==> src/rtl/eco32f_hazard_scoreboard_pkg.sv <==
`default_nettype none
// ============================================================================
// eco32f_hazard_scoreboard_pkg : instruction classes and EX tag for the scoreboard
// Revision: 1.0
// ============================================================================
package eco32f_hazard_scoreboard_pkg;

  localparam int NUM_REGS = 32;

  typedef enum logic [1:0] {
    CLASS_ALU  = 2'd0,
    CLASS_LOAD = 2'd1,
    CLASS_MUL  = 2'd2,
    CLASS_DIV  = 2'd3
  } eco32f_class_e;

  typedef struct packed {
    logic [4:0]    rd;
    eco32f_class_e cls;
  } ex_tag_t;

  // r0 is hard-wired, so it never maps to a tracked bit
  function automatic logic [NUM_REGS-1:0] reg_onehot(input logic [4:0] addr);
    logic [NUM_REGS-1:0] v;
    v = '0;
    if (addr != 5'd0) v[addr] = 1'b1;
    return v;
  endfunction

endpackage
`default_nettype wire

==> src/rtl/eco32f_hazard_scoreboard_if.sv <==
`default_nettype none
// ============================================================================
// eco32f_hazard_scoreboard_if : decode-stage request / bubble interface
// Revision: 1.0
// ============================================================================
interface eco32f_hazard_scoreboard_if;
  import eco32f_hazard_scoreboard_pkg::*;

  logic          id_stall;
  logic          id_flush;
  logic [4:0]    id_rf_x_addr;
  logic [4:0]    id_rf_y_addr;
  logic          id_rf_x_used;
  logic          id_rf_y_used;
  logic [4:0]    id_rf_r_addr;
  logic          id_rf_r_we;
  eco32f_class_e id_class;
  logic          div_done;
  logic          id_bubble;
  logic          div_busy;
  logic [31:0]   pending;

  modport master (
    output id_stall, id_flush, id_rf_x_addr, id_rf_y_addr, id_rf_x_used,
           id_rf_y_used, id_rf_r_addr, id_rf_r_we, id_class, div_done,
    input  id_bubble, div_busy, pending
  );

  modport slave (
    input  id_stall, id_flush, id_rf_x_addr, id_rf_y_addr, id_rf_x_used,
           id_rf_y_used, id_rf_r_addr, id_rf_r_we, id_class, div_done,
    output id_bubble, div_busy, pending
  );

endinterface
`default_nettype wire

==> src/rtl/eco32f_hazard_scoreboard_sb_counter.sv <==
`default_nettype none
// ============================================================================
// eco32f_sb_counter : saturating down-counter with load-max and clear
// Revision: 1.0
// ============================================================================
module eco32f_sb_counter #(
  parameter int CNT_W = 3
) (
  input  logic             clk,
  input  logic             rst,
  input  logic             en_i,
  input  logic             clr_i,
  input  logic             load_i,
  input  logic [CNT_W-1:0] load_val_i,
  output logic             busy_o
);

  logic [CNT_W-1:0] cnt_q;
  logic [CNT_W-1:0] cnt_d;
  logic [CNT_W-1:0] dec;

  always_comb begin
    dec   = (cnt_q == '0) ? '0 : cnt_q - CNT_W'(1);
    cnt_d = cnt_q;
    if (clr_i) begin
      cnt_d = '0;
    end else if (en_i) begin
      cnt_d = dec;
      // a newer writer never shortens an older, longer pending result
      if (load_i && (load_val_i > dec)) cnt_d = load_val_i;
    end
  end

  always_ff @(posedge clk or posedge rst) begin
    if (rst) cnt_q <= '0;
    else     cnt_q <= cnt_d;
  end

  assign busy_o = (cnt_q != '0);

endmodule
`default_nettype wire

==> src/rtl/eco32f_hazard_scoreboard.sv <==
`default_nettype none
// ============================================================================
// eco32f_hazard_scoreboard : per-register pending counters driving the ID bubble
// Revision: 1.0
// ============================================================================
module eco32f_hazard_scoreboard
  import eco32f_hazard_scoreboard_pkg::*;
#(
  parameter int LOAD_LAT = 2,
  parameter int MUL_LAT  = 3,
  parameter int CNT_W    = 3
) (
  input  logic                      clk,
  input  logic                      rst,
  eco32f_hazard_scoreboard_if.slave sb
);

  logic [NUM_REGS-1:1] cnt_nz;
  logic [NUM_REGS-1:1] cnt_clr;
  logic [NUM_REGS-1:1] cnt_load;
  logic [NUM_REGS-1:0] reg_busy;
  logic                cnt_en;
  logic                flush_clr;
  logic                issue;
  logic                x_busy;
  logic                y_busy;
  logic                bubble;
  logic [CNT_W-1:0]    lat_val;

  logic                div_pend_q, div_pend_d;
  logic [4:0]          div_rd_q, div_rd_d;
  ex_tag_t             ex_tag_q, ex_tag_d;
  logic                ex_tag_valid_q, ex_tag_valid_d;

  assign reg_busy = {cnt_nz, 1'b0};

  // div_done bypasses the divider destination in the cycle it arrives
  always_comb begin
    x_busy = (sb.id_rf_x_addr != 5'd0) &&
             (reg_busy[sb.id_rf_x_addr] ||
              (div_pend_q && !sb.div_done && (div_rd_q == sb.id_rf_x_addr)));
    y_busy = (sb.id_rf_y_addr != 5'd0) &&
             (reg_busy[sb.id_rf_y_addr] ||
              (div_pend_q && !sb.div_done && (div_rd_q == sb.id_rf_y_addr)));
    bubble = (sb.id_rf_x_used && x_busy) ||
             (sb.id_rf_y_used && y_busy) ||
             ((sb.id_class == CLASS_DIV) && div_pend_q);
    issue  = !sb.id_stall && !sb.id_flush && !bubble &&
             sb.id_rf_r_we && (sb.id_rf_r_addr != 5'd0);
  end

  always_comb begin
    cnt_en    = !sb.id_stall || sb.id_flush;
    flush_clr = sb.id_flush && ex_tag_valid_q;
    case (sb.id_class)
      CLASS_LOAD: lat_val = CNT_W'(LOAD_LAT - 1);
      CLASS_MUL:  lat_val = CNT_W'(MUL_LAT - 1);
      default:    lat_val = '0;
    endcase
    cnt_clr  = '0;
    cnt_load = '0;
    for (int n = 1; n < NUM_REGS; n++) begin
      cnt_clr[n]  = flush_clr && (ex_tag_q.rd == 5'(n));
      cnt_load[n] = issue && (sb.id_rf_r_addr == 5'(n));
    end
  end

  generate
    for (genvar n = 1; n < NUM_REGS; n++) begin : g_cnt
      eco32f_sb_counter #(
        .CNT_W (CNT_W)
      ) u_cnt (
        .clk        (clk),
        .rst        (rst),
        .en_i       (cnt_en),
        .clr_i      (cnt_clr[n]),
        .load_i     (cnt_load[n]),
        .load_val_i (lat_val),
        .busy_o     (cnt_nz[n])
      );
    end
  endgenerate

  // The divider runs independently of the pipeline, so its completion is
  // honoured even in a stalled cycle; otherwise the pulse would be lost.
  always_comb begin
    div_pend_d     = div_pend_q;
    div_rd_d       = div_rd_q;
    ex_tag_d       = ex_tag_q;
    ex_tag_valid_d = ex_tag_valid_q;
    if (sb.div_done) div_pend_d = 1'b0;
    if (sb.id_flush) begin
      ex_tag_valid_d = 1'b0;
      if (ex_tag_valid_q && (ex_tag_q.cls == CLASS_DIV)) div_pend_d = 1'b0;
    end else if (!sb.id_stall) begin
      ex_tag_valid_d = issue;
      if (issue) begin
        ex_tag_d.rd  = sb.id_rf_r_addr;
        ex_tag_d.cls = sb.id_class;
        if (sb.id_class == CLASS_DIV) begin
          div_pend_d = 1'b1;
          div_rd_d   = sb.id_rf_r_addr;
        end
      end
    end
  end

  always_ff @(posedge clk or posedge rst) begin
    if (rst) begin
      div_pend_q     <= 1'b0;
      div_rd_q       <= 5'd0;
      ex_tag_q       <= '0;
      ex_tag_valid_q <= 1'b0;
    end else begin
      div_pend_q     <= div_pend_d;
      div_rd_q       <= div_rd_d;
      ex_tag_q       <= ex_tag_d;
      ex_tag_valid_q <= ex_tag_valid_d;
    end
  end

  assign sb.id_bubble = bubble;
  assign sb.div_busy  = div_pend_q;
  assign sb.pending   = reg_busy | (div_pend_q ? reg_onehot(div_rd_q) : '0);

endmodule
`default_nettype wire

==> src/flat_wrapper.sv <==
// flat-port wrapper written by rule: the top's interface ports become plain ports
module eco32f_hazard_scoreboard_flat import eco32f_hazard_scoreboard_pkg::*;
#(
  parameter int LOAD_LAT = 2,
  parameter int MUL_LAT  = 3,
  parameter int CNT_W    = 3
)
  (clk, rst, sb_id_stall, sb_id_flush, sb_id_rf_x_addr, sb_id_rf_y_addr, sb_id_rf_x_used, sb_id_rf_y_used, sb_id_rf_r_addr, sb_id_rf_r_we, sb_id_class, sb_div_done, sb_id_bubble, sb_div_busy, sb_pending);
  eco32f_hazard_scoreboard_if sb_i ();
  input  logic clk;
  input  logic rst;
  input wire logic [$bits(sb_i.id_stall)-1:0] sb_id_stall;
  input wire logic [$bits(sb_i.id_flush)-1:0] sb_id_flush;
  input wire logic [$bits(sb_i.id_rf_x_addr)-1:0] sb_id_rf_x_addr;
  input wire logic [$bits(sb_i.id_rf_y_addr)-1:0] sb_id_rf_y_addr;
  input wire logic [$bits(sb_i.id_rf_x_used)-1:0] sb_id_rf_x_used;
  input wire logic [$bits(sb_i.id_rf_y_used)-1:0] sb_id_rf_y_used;
  input wire logic [$bits(sb_i.id_rf_r_addr)-1:0] sb_id_rf_r_addr;
  input wire logic [$bits(sb_i.id_rf_r_we)-1:0] sb_id_rf_r_we;
  input wire logic [$bits(sb_i.id_class)-1:0] sb_id_class;
  input wire logic [$bits(sb_i.div_done)-1:0] sb_div_done;
  output wire logic [$bits(sb_i.id_bubble)-1:0] sb_id_bubble;
  output wire logic [$bits(sb_i.div_busy)-1:0] sb_div_busy;
  output wire logic [$bits(sb_i.pending)-1:0] sb_pending;
  assign sb_i.id_stall = sb_id_stall;
  assign sb_i.id_flush = sb_id_flush;
  assign sb_i.id_rf_x_addr = sb_id_rf_x_addr;
  assign sb_i.id_rf_y_addr = sb_id_rf_y_addr;
  assign sb_i.id_rf_x_used = sb_id_rf_x_used;
  assign sb_i.id_rf_y_used = sb_id_rf_y_used;
  assign sb_i.id_rf_r_addr = sb_id_rf_r_addr;
  assign sb_i.id_rf_r_we = sb_id_rf_r_we;
  assign sb_i.id_class = sb_id_class;
  assign sb_i.div_done = sb_div_done;
  assign sb_id_bubble = sb_i.id_bubble;
  assign sb_div_busy = sb_i.div_busy;
  assign sb_pending = sb_i.pending;
  eco32f_hazard_scoreboard #(.LOAD_LAT(LOAD_LAT), .MUL_LAT(MUL_LAT), .CNT_W(CNT_W)) u_core (.clk(clk), .rst(rst), .sb(sb_i));
endmodule
==> config.mk <==
export PLATFORM = asap7
export DESIGN_NAME = eco32f_hazard_scoreboard_flat
export DESIGN_NICKNAME = d
export VERILOG_FILES = /design/src/rtl/eco32f_hazard_scoreboard_pkg.sv /design/src/rtl/eco32f_hazard_scoreboard_if.sv /design/src/rtl/eco32f_hazard_scoreboard_sb_counter.sv /design/src/rtl/eco32f_hazard_scoreboard.sv /design/src/flat_wrapper.sv
export SDC_FILE = /design/constraint.sdc
export NUM_CORES = 1
export LEC_CHECK = 0
export BUFFER_PORTS_ARGS = -buffer_cell BUFx2_ASAP7_75t_R
export CAP_MARGIN = 40
export CELL_PAD_IN_SITES_DETAIL_PLACEMENT = 1
export CELL_PAD_IN_SITES_GLOBAL_PLACEMENT = 2
export CORE_MARGIN = 1
export CORE_UTILIZATION = 44
export CORNER = WC
export DETAILED_ROUTE_END_ITERATION = 7
export GPL_TIMING_DRIVEN = 1
export PLACE_DENSITY = 0.93
export SLEW_MARGIN = 20
export SYNTH_ARGS = -nofsm -noshare
export SYNTH_HDL_FRONTEND = slang
export SYNTH_SLANG_ARGS = --single-unit
==> constraint.sdc <==
# times in ps, capacitances in fF
create_clock -name clk -period 1595 [get_ports clk]
set_input_delay 319 -clock clk [delete_from_list [all_inputs] [get_ports clk]]
set_output_delay 319 -clock clk [all_outputs]
set_load 1 [all_outputs]
==> impl_metrics.py, run 1 <==
metrics = {
    "status": {
        "status": "finished clean",
    },
    "drt": {
        "num_vias": 11996,
        "post_drt_via_cell_ratio": 8.99,
        "drt_iter0_markers": 352,
        "final_antenna_net_count": 0,
        "dr.pass1.iters": 4,
        "drt-wirelength-per-cell_um": 3.10,
        "drc": 0,
        "drt-total-wl_um": 4140,
    },
    "synthesis": {
        "yosysUniqueCellTypes": 42,
        "async_reset_ff_share_pct": 100,
        "ys_ff_latch": 107,
        "synthTopCellsByCount": "127 x INVx1, 110 x AND3x1, 107 x DFFASRHQNx1, 78 x AO21x1, 77 x AND4x1",
        "yosysMostFrequentCell": "INVx1",
        "synth_ff_type": "DFFASRHQNx1",
        "syn_area_sq_um": 135,
        "yosys.area.top_type": "DFFASRHQNx1",
        "yosys_warnings": 1,
        "syn_inst": 1097,
        "synthTopCellsByArea": "DFFASRHQNx1 30%, AND3x1 7.1%, AND4x1 5.8%, AO21x1 5.0%, AOI21x1 4.9%",
        "seq_area_frac_synth_pct": 30.0,
        "syn_area_per_cell_sq_um": 0.123,
        "synth.top_cell.area_share_pct": 30.0,
    },
    "global_route": {
        "grt_overflow": 0,
        "grt_max_degree": 71,
        "grt_pass1_vias": 10566,
        "grt_pass1_wl_um": 6140,
        "grt_use_total_pct": 12.9,
    },
    "hold_path": {
        "min_path_cells": 1,
        "hold_end": "u_core.ex_tag_q[1]",
        "hp-start": "u_core.ex_tag_q[1]",
        "hp-class": "reg -> reg",
    },
    "floorplanning": {
        "dieArea_sq_um": 382,
        "fp.dieW_um": 19.5,
        "pin_count": 59,
        "coreArea_sq_um": 302,
        "fp.dieH_um": 19.5,
        "row_count": 64,
        "start_util_pct": 44.7,
    },
    "finish": {
        "drive_above_1_share_pct": 19.7,
        "fillers": 2086,
        "syn_to_final_growth_pct": 6.41,
        "diodes": 0,
        "nNetsFinal": 1226,
        "final_cell_area_sq_um": 144,
    },
    "worst_setup_path": {
        "r2r_end": "u_core.div_rd_q[0]",
        "reg2reg_depth": 9,
        "rrSetupSlack_ps": 801,
        "cp_slowest_stage_delay_ps": 103,
        "critPathLaunchType": "input port",
        "crit_chain": "BUFx2 > INVx1 > AO211x2 > OA211x2 > AOI211x1 > OAI21x1 > AND4x2 > BUFx10 > BUFx10 > INVx2 > BUFx2",
        "worstReg2RegStart": "u_core.g_cnt[13].u_cnt.cnt_q[0]",
        "arrival_ps": 880,
        "worstPathRequired_ps": 1276,
        "crit_type": "in -> out",
        "cp-end-kind": "primary output",
        "cp_slowest_cell": "INVx1",
        "worstPathMaxFanout": 16,
    },
    "flow_run": {
        "cap_violations": 0,
    },
    "sta": {
        "clock_skew_ps": 9.71,
        "finalCritPeriodShare_pct": 75.2,
        "rsz0062_at_grt": "no",
        "drv_slew": 0,
        "max_slew.worst_pin.slew_ps": 278,
        "fin_tns_setup_ps": 0,
        "period_needed_ps": 1199,
        "fmaxAchievable_mhz": 834,
        "hold_viol": 0,
        "slew_headroom_pct": 13.3,
        "setup_viol": 0,
    },
    "cts": {
        "root_buffer": "BUFx4",
        "cts_repair_resize_count": 0,
        "cts-buffers-inserted": 9,
        "h-tree-depth": 3,
        "clk_pin_slew_worst_paths_ps": 53,
        "cts_tree": "done",
        "clockBufferDepth": 2,
        "hold_buffers": 0,
        "clk_latency_ps": 108,
        "cts.sinks": 107,
        "post-cts-setup-buffer-count": 0,
    },
    "place": {
        "hpwl_um": 2930,
        "gp_congestion": 0.651,
        "placed_cell_area_sq_um": 142,
        "portBuffers": 57,
    },
    "power": {
        "p_leak_nw": 1490,
        "vdd_drop_max_mv": 0.445,
        "power.density_mw_per_mm2": 1520,
    },
}
layout by cell type, fill, tap and decap left out, drive strengths merged, types with 45 or more instances in the layout:
cell type    n
INV        136
AND3       110
DFFASRHQN  107
TIEHI      107
BUF         80
AO21        78
AND4        78
AOI21       57
NOR2        55
OA21        48
OR3         45
cell type report:
cell class | instances | area [sq um] | area share, %
clock buffers | 10 | 1.09 | 0.760
well taps | 128 | 3.73 | 2.59
tie cells | 108 | 4.72 | 3.28
repair buffers | 70 | 5.51 | 3.83
inverters | 130 | 5.77 | 4.01
flip-flops and latches | 107 | 40.6 | 28.2
clock inverters | 6 | 0.598 | 0.415
multi-input cells | 775 | 82.0 | 56.9
power by group:
group          total (mW)  switching [mW]  internal (mW)
combinational       0.111          0.0593         0.0508
clock              0.0355          0.0239         0.0116
sequential         0.0722          0.0181         0.0539
cells by family (layout without fill, tap and decap cells):
| family | Yosys count | in the layout | synth area share, % |
|---|---|---|---|
| AND/OR/NAND/NOR | 440 | 440 | 30.9 |
| AO/OA/AOI/OAI | 328 | 328 | 28.9 |
| buffers and inverters | 213 | 216 | 9.37 |
| flip-flops | 107 | 107 | 30.0 |
| XOR/XNOR | 7 | 7 | 0.830 |
| other | 2 | 108 | 0.0647 |
how the worst max path moves through the flow:
stage	start	endpoint	slack (ps)	cells after the start
6_report	sb_id_rf_x_addr[1]	sb_id_bubble	396	11
4_1_cts	sb_id_rf_x_addr[1]	sb_id_bubble	385	9
2_1_floorplan	sb_id_rf_y_addr[2]	sb_id_bubble	627	9
3_5_place_dp	sb_id_rf_x_addr[1]	sb_id_bubble	385	9
3_3_place_gp	sb_id_rf_x_addr[1]	sb_id_bubble	398	9
5_1_grt	sb_id_rf_x_addr[1]	sb_id_bubble	383	11
metal layers:
| layer | wire (um) | global-route usage, % | vias to the layer above |
|---|---|---|---|
| M7 | 0 | 0 | - |
| M3 | 1990 | 25.5 | 1021 |
| M6 | 2 | 0 | 0 |
| M2 | 1460 | 31.3 | 6758 |
| M4 | 613 | 4.05 | 79 |
| M5 | 73 | 2.15 | 2 |
| M1 | - | - | 4136 |
state kept, by name, summed over array words and instances (netlist names):
register and cells:
u_core.sb.div_busy 1, u_core.g_cnt.u_cnt.cnt_q 93, u_core.ex_tag_valid_q 1, u_core.div_rd_q 5, u_core.ex_tag_q 7
metrics by stage:
stage               power [mW]  util, %  setup slack, ps  std cells  hold slack, ps
CTS                      0.217     47.5              385       1332            84.9
detailed placement       0.182     46.9              385       1316            85.5
finish                   0.219     47.6              396       1334            82.7
floorplan                0.161        -              627       1203            79.5
global placement         0.181     46.9              398       1316            82.4
global route             0.226     47.6              383       1334            90.0
worst max-delay path, delay by kind of cell:
family,cells,cell delay [ps]
and+or+nand+nor,1,71
AOI/OAI and AO/OA,4,162
buffers and inverters,6,305
No activity file was read; power rests on OpenSTA's default activity.
==> inputs of run 2 (changes only) <==
--- a/config.mk
+++ b/config.mk
@@ -10,11 +10,11 @@
 export CELL_PAD_IN_SITES_DETAIL_PLACEMENT = 1
 export CELL_PAD_IN_SITES_GLOBAL_PLACEMENT = 2
 export CORE_MARGIN = 1
-export CORE_UTILIZATION = 44
+export CORE_UTILIZATION = 41
 export CORNER = WC
 export DETAILED_ROUTE_END_ITERATION = 7
 export GPL_TIMING_DRIVEN = 1
-export PLACE_DENSITY = 0.93
+export PLACE_DENSITY = 0.88
 export SLEW_MARGIN = 20
 export SYNTH_ARGS = -nofsm -noshare
 export SYNTH_HDL_FRONTEND = slang
==> constraint.sdc (replaced) <==
# times in ps, capacitances in fF
create_clock -name clk -period 1223 [get_ports clk]
set_input_delay 244.6 -clock clk [delete_from_list [all_inputs] [get_ports clk]]
set_output_delay 244.6 -clock clk [all_outputs]
set_load 1 [all_outputs]
==> impl_metrics.py, run 2 (same netlist as run 1, synthesis figures left out) <==
metrics = {
    "finish": {
        "final_cell_area_sq_um": 144,
        "mostFrequentLayoutCells": "126 x INVx1, 110 x AND3x1, 107 x DFFASRHQNx1, 107 x TIEHIx1, 78 x AO21x1",
        "nNetsFinal": 1226,
        "diodes": 0,
        "largest_register": "u_core.g_cnt.u_cnt.cnt_q",
        "largest_reg_flops": 93,
        "final_common_cell": "INVx1",
        "fin_util_pct": 44.8,
        "drive_above_1_share_pct": 19.7,
        "top_regs": "u_core.g_cnt.u_cnt.cnt_q: 93 flops, u_core.ex_tag_q: 7 flops, u_core.div_rd_q: 5 flops",
        "syn_to_final_growth_pct": 6.66,
    },
    "worst_setup_path": {
        "crit_type": "in -> out",
        "worstPathMaxFanout": 16,
        "crit_chain": "BUFx2 > INVx1 > AO211x2 > OA211x2 > AOI211x1 > OAI21x1 > AND4x2 > INVx2 > BUFx2",
        "cp-end-kind": "primary output",
        "cp_slowest_stage_delay_ps": 101,
        "crit_path_frequent_cell": "BUFx2",
        "worstPathRequired_ps": 978,
        "critPathLaunchType": "input port",
        "critPathTopFamily": "buffers and inverters",
        "rrSetupSlack_ps": 462,
        "arrival_ps": 691,
        "reg2reg_depth": 9,
        "critical_path_buf_inv_count": 4,
        "r2r_end": "u_core.div_rd_q[3]",
        "cp_slowest_cell": "INVx1",
        "worstReg2RegStart": "u_core.g_cnt[13].u_cnt.cnt_q[0]",
    },
    "floorplanning": {
        "coreArea_sq_um": 322,
        "pin_count": 59,
        "row_count": 66,
        "start_util_pct": 42.0,
        "dieArea_sq_um": 407,
        "fp.dieH_um": 20.2,
        "fp.dieW_um": 20.2,
    },
    "hold_path": {
        "hp-start": "u_core.ex_tag_q[0]",
        "hp-class": "reg -> reg",
        "min_path_cells": 1,
        "hold_end": "u_core.ex_tag_q[0]",
    },
    "global_route": {
        "grt_use_total_pct": 12.3,
        "grt_pass1_vias": 10395,
        "grt_max_degree": 103,
        "grt_pass1_wl_um": 6190,
        "grt_overflow": 0,
    },
    "sta": {
        "fmaxAchievable_mhz": 1070,
        "clock_skew_ps": 9.52,
        "slew_headroom_pct": 21.0,
        "max_slew.worst_pin.slew_ps": 253,
        "period_needed_ps": 936,
        "fin_tns_setup_ps": 0,
        "finalCritPeriodShare_pct": 76.5,
        "rsz0062_at_grt": "no",
        "hold_viol": 0,
        "drv_slew": 0,
        "setup_viol": 0,
    },
    "cts": {
        "root_buffer": "BUFx4",
        "clockBufferDepth": 2,
        "cts-buffers-inserted": 9,
        "post-cts-setup-buffer-count": 0,
        "h-tree-depth": 3,
        "clk_latency_ps": 106,
        "cts_tree": "done",
        "hold_buffers": 0,
        "cts_repair_resize_count": 0,
        "cts.sinks": 107,
        "clk_pin_slew_worst_paths_ps": 49,
    },
    "drt": {
        "drt_iter0_markers": 305,
        "dr.pass1.iters": 4,
        "drt-wirelength-per-cell_um": 3.15,
        "drc": 0,
        "final_antenna_net_count": 0,
        "post_drt_via_cell_ratio": 8.95,
        "num_vias": 11976,
        "drt-total-wl_um": 4220,
    },
    "place": {
        "portBuffers": 57,
        "placed_cell_area_sq_um": 142,
        "hpwl_um": 2990,
        "gp_congestion": 0.633,
    },
    "power": {
        "vdd_drop_max_mv": 0.715,
        "p_leak_nw": 1500,
        "power.density_mw_per_mm2": 2010,
    },
    "flow_run": {
        "cap_violations": 0,
    },
    "status": {
        "status": "finished clean",
    },
}
run 2: layout make-up:
class | instances | area (sq um)
inverter | 130 | 5.77
fill | 2186 | 178
tie | 108 | 4.72
multi-input combinational | 775 | 82.0
tap | 132 | 3.85
clock buffer | 13 | 1.74
sequential | 107 | 40.6
clock inverter | 3 | 0.292
timing repair buffer | 70 | 5.39
run 2: power by group:
part | leakage (nW) | switching [mW] | total, mW | internal, mW
Sequential | 208 | 0.0239 | 0.0944 | 0.0703
Combinational | 1250 | 0.0768 | 0.143 | 0.0652
Clock | 36.8 | 0.0294 | 0.0518 | 0.0224
Total | 1500 | 0.130 | 0.290 | 0.158
run 2: per-stage QoR:
stage / worst slack [ps] / power, mW / std cells / hold slack (ps)
4_1_cts: 295 / 0.288 / 1338 / 84.3
3_5_place_dp: 268 / 0.237 / 1322 / 85.0
2_1_floorplan: 404 / 0.209 / 1203 / 79.5
3_3_place_gp: 280 / 0.236 / 1320 / 83.4
6_report: 287 / 0.290 / 1338 / 83.9
5_1_grt: 273 / 0.299 / 1338 / 87.3
run 2: metal layers:
metal / vias to the layer above / part of all wire, % / wire (um) / track usage [%]
M7: - / 0 / 0 / 0
M6: 0 / 0 / 0 / 0
M5: 0 / 1.4 / 58 / 1.92
M4: 72 / 13 / 553 / 3.25
M3: 933 / 47 / 2000 / 23.9
M2: 6835 / 38 / 1610 / 30.9
M1: 4136 / - / - / -
run 2: how the worst max path moves through the flow:
stage / startpoint / end / slack, ps / cells past startpoint
after floorplan: sb_id_rf_y_addr[2] / sb_id_bubble / 404 / 9
after global placement: sb_id_rf_x_addr[1] / u_core.ex_tag_q[5] / 280 / 10
after detailed placement: sb_id_rf_x_addr[1] / u_core.ex_tag_q[3] / 268 / 10
after CTS: sb_id_rf_x_addr[1] / sb_id_bubble / 295 / 9
after global routing: sb_id_rf_x_addr[1] / sb_id_bubble / 273 / 9
final: sb_id_rf_x_addr[1] / sb_id_bubble / 287 / 9
==> inputs of run 3 (changes only) <==
==> constraint.sdc (replaced) <==
# times in ps, capacitances in fF
create_clock -name clk -period 940 [get_ports clk]
set_input_delay 188 -clock clk [delete_from_list [all_inputs] [get_ports clk]]
set_output_delay 188 -clock clk [all_outputs]
set_load 1 [all_outputs]
==> impl_metrics.py, run 3 (same netlist as run 1, synthesis figures left out) <==
metrics = {
    "hold_path": {
        "hp-start": "u_core.ex_tag_q[0]",
        "min_path_cells": 1,
        "hold_end": "u_core.ex_tag_q[0]",
        "hp-class": "reg -> reg",
    },
    "sta": {
        "period_needed_ps": 816,
        "drv_slew": 0,
        "fmaxAchievable_mhz": 1220,
        "finalCritPeriodShare_pct": 86.9,
        "hold_viol": 0,
        "rsz0062_at_grt": "no",
        "setup_viol": 0,
        "clock_skew_ps": 9.66,
        "fin_tns_setup_ps": 0,
        "slew_headroom_pct": 21.0,
        "fin_hold_ws_ps": 83.7,
        "max_slew.worst_pin.slew_ps": 253,
        "setup_slack_ps": 124,
    },
    "status": {
        "status": "finished clean",
    },
    "floorplanning": {
        "start_util_pct": 42.0,
        "fp.dieW_um": 20.2,
        "pin_count": 59,
        "fp.dieH_um": 20.2,
        "row_count": 66,
        "coreArea_sq_um": 322,
        "dieArea_sq_um": 407,
    },
    "cts": {
        "cts_repair_resize_count": 0,
        "post-cts-setup-buffer-count": 0,
        "cts_tree": "done",
        "cts.sinks": 107,
        "clk_pin_slew_worst_paths_ps": 52,
        "clockBufferDepth": 2,
        "root_buffer": "BUFx4",
        "h-tree-depth": 3,
        "cts-buffers-inserted": 9,
        "hold_buffers": 0,
        "clk_latency_ps": 107,
    },
    "drt": {
        "drt-wirelength-per-cell_um": 3.13,
        "final_antenna_net_count": 0,
        "num_vias": 12048,
        "post_drt_via_cell_ratio": 8.97,
        "drc": 0,
        "drt_iter0_markers": 316,
        "drt-total-wl_um": 4200,
        "dr.pass1.iters": 4,
    },
    "finish": {
        "largest_reg_flops": 93,
        "largest_register": "u_core.g_cnt.u_cnt.cnt_q",
        "nNetsFinal": 1231,
        "final_cell_area_sq_um": 144,
        "top_regs": "u_core.g_cnt.u_cnt.cnt_q: 93 flops, u_core.ex_tag_q: 7 flops, u_core.div_rd_q: 5 flops",
        "diodes": 0,
        "syn_to_final_growth_pct": 6.57,
        "final_common_cell": "INVx1",
        "drive_above_1_share_pct": 20.1,
        "mostFrequentLayoutCells": "126 x INVx1, 110 x AND3x1, 107 x DFFASRHQNx1, 107 x TIEHIx1, 78 x AO21x1",
    },
    "worst_setup_path": {
        "worstPathMaxFanout": 17,
        "reg2reg_depth": 9,
        "r2r_end": "u_core.div_rd_q[2]",
        "worstPathRequired_ps": 752,
        "cp-end-kind": "primary output",
        "arrival_ps": 628,
        "crit_type": "in -> out",
        "rrSetupSlack_ps": 242,
        "critPathLaunchType": "input port",
        "worstReg2RegStart": "u_core.g_cnt[13].u_cnt.cnt_q[0]",
    },
    "global_route": {
        "grt_overflow": 0,
        "grt_pass1_wl_um": 6180,
        "grt_use_total_pct": 12.3,
        "grt_max_degree": 71,
        "grt_pass1_vias": 10432,
    },
    "place": {
        "portBuffers": 57,
        "hpwl_um": 2990,
        "pre_cts_ws_ps": 120,
        "gp_congestion": 0.631,
        "placed_cell_area_sq_um": 143,
    },
    "flow_run": {
        "cap_violations": 0,
    },
    "power": {
        "power.density_mw_per_mm2": 2540,
        "p_leak_nw": 1490,
        "vdd_drop_max_mv": 1.03,
    },
}
run 3: layer usage:
metal	wire, um	global-route usage [%]	up-vias
M1	-	-	4146
M2	1570	30.0	6833
M3	2000	24.3	978
M4	516	3.11	91
M5	104	2.76	0
M6	0	0	0
M7	0	0	-
run 3: how the worst max path moves through the flow:
stage                       start                         endpoint  slack (ps)  cells past startpoint
6_report       sb_id_rf_y_addr[0]                     sb_id_bubble         124                      9
5_1_grt        sb_id_rf_y_addr[0]                     sb_id_bubble         109                      9
4_1_cts        sb_id_rf_y_addr[0]                     sb_id_bubble         133                      9
3_5_place_dp   sb_id_rf_y_addr[0]  u_core.g_cnt[24].u_cnt.cnt_q[1]         120                     10
3_3_place_gp   sb_id_rf_y_addr[0]  u_core.g_cnt[24].u_cnt.cnt_q[0]         126                     10
2_1_floorplan  sb_id_rf_y_addr[2]                     sb_id_bubble         234                      9
run 3: per-stage QoR:
stage	total power [mW]	util [%]	instances
2_1_floorplan	0.272	-	1203
3_3_place_gp	0.307	44.2	1327
4_1_cts	0.364	44.7	1343
5_1_grt	0.379	44.7	1343
6_report	0.366	44.7	1343
3_5_place_dp	0.308	44.2	1327
run 3: cell type report:
type / count / area, sq um
multi-input combinational: 775 / 82.0
fill: 2174 / 178
timing repair buffer: 75 / 5.74
inverter: 130 / 5.77
tie: 108 / 4.72
sequential: 107 / 40.6
tap: 132 / 3.85
clock inverter: 7 / 0.642
clock buffer: 9 / 0.919
run 3: critical path, stage by stage:
cell      delay [ps]
BUFx2             67
INVx2             75
OA211x2           65
AOI221x1          30
AOI221x1          33
AOI22x1           28
AND4x2            71
INVx2             26
BUFx2             35
run 3: power by group:
part	total [mW]	switching, mW	internal [mW]
Combinational	0.187	0.100	0.0852
Clock	0.0570	0.0399	0.0171
Sequential	0.123	0.0310	0.0915
Total	0.366	0.171	0.194
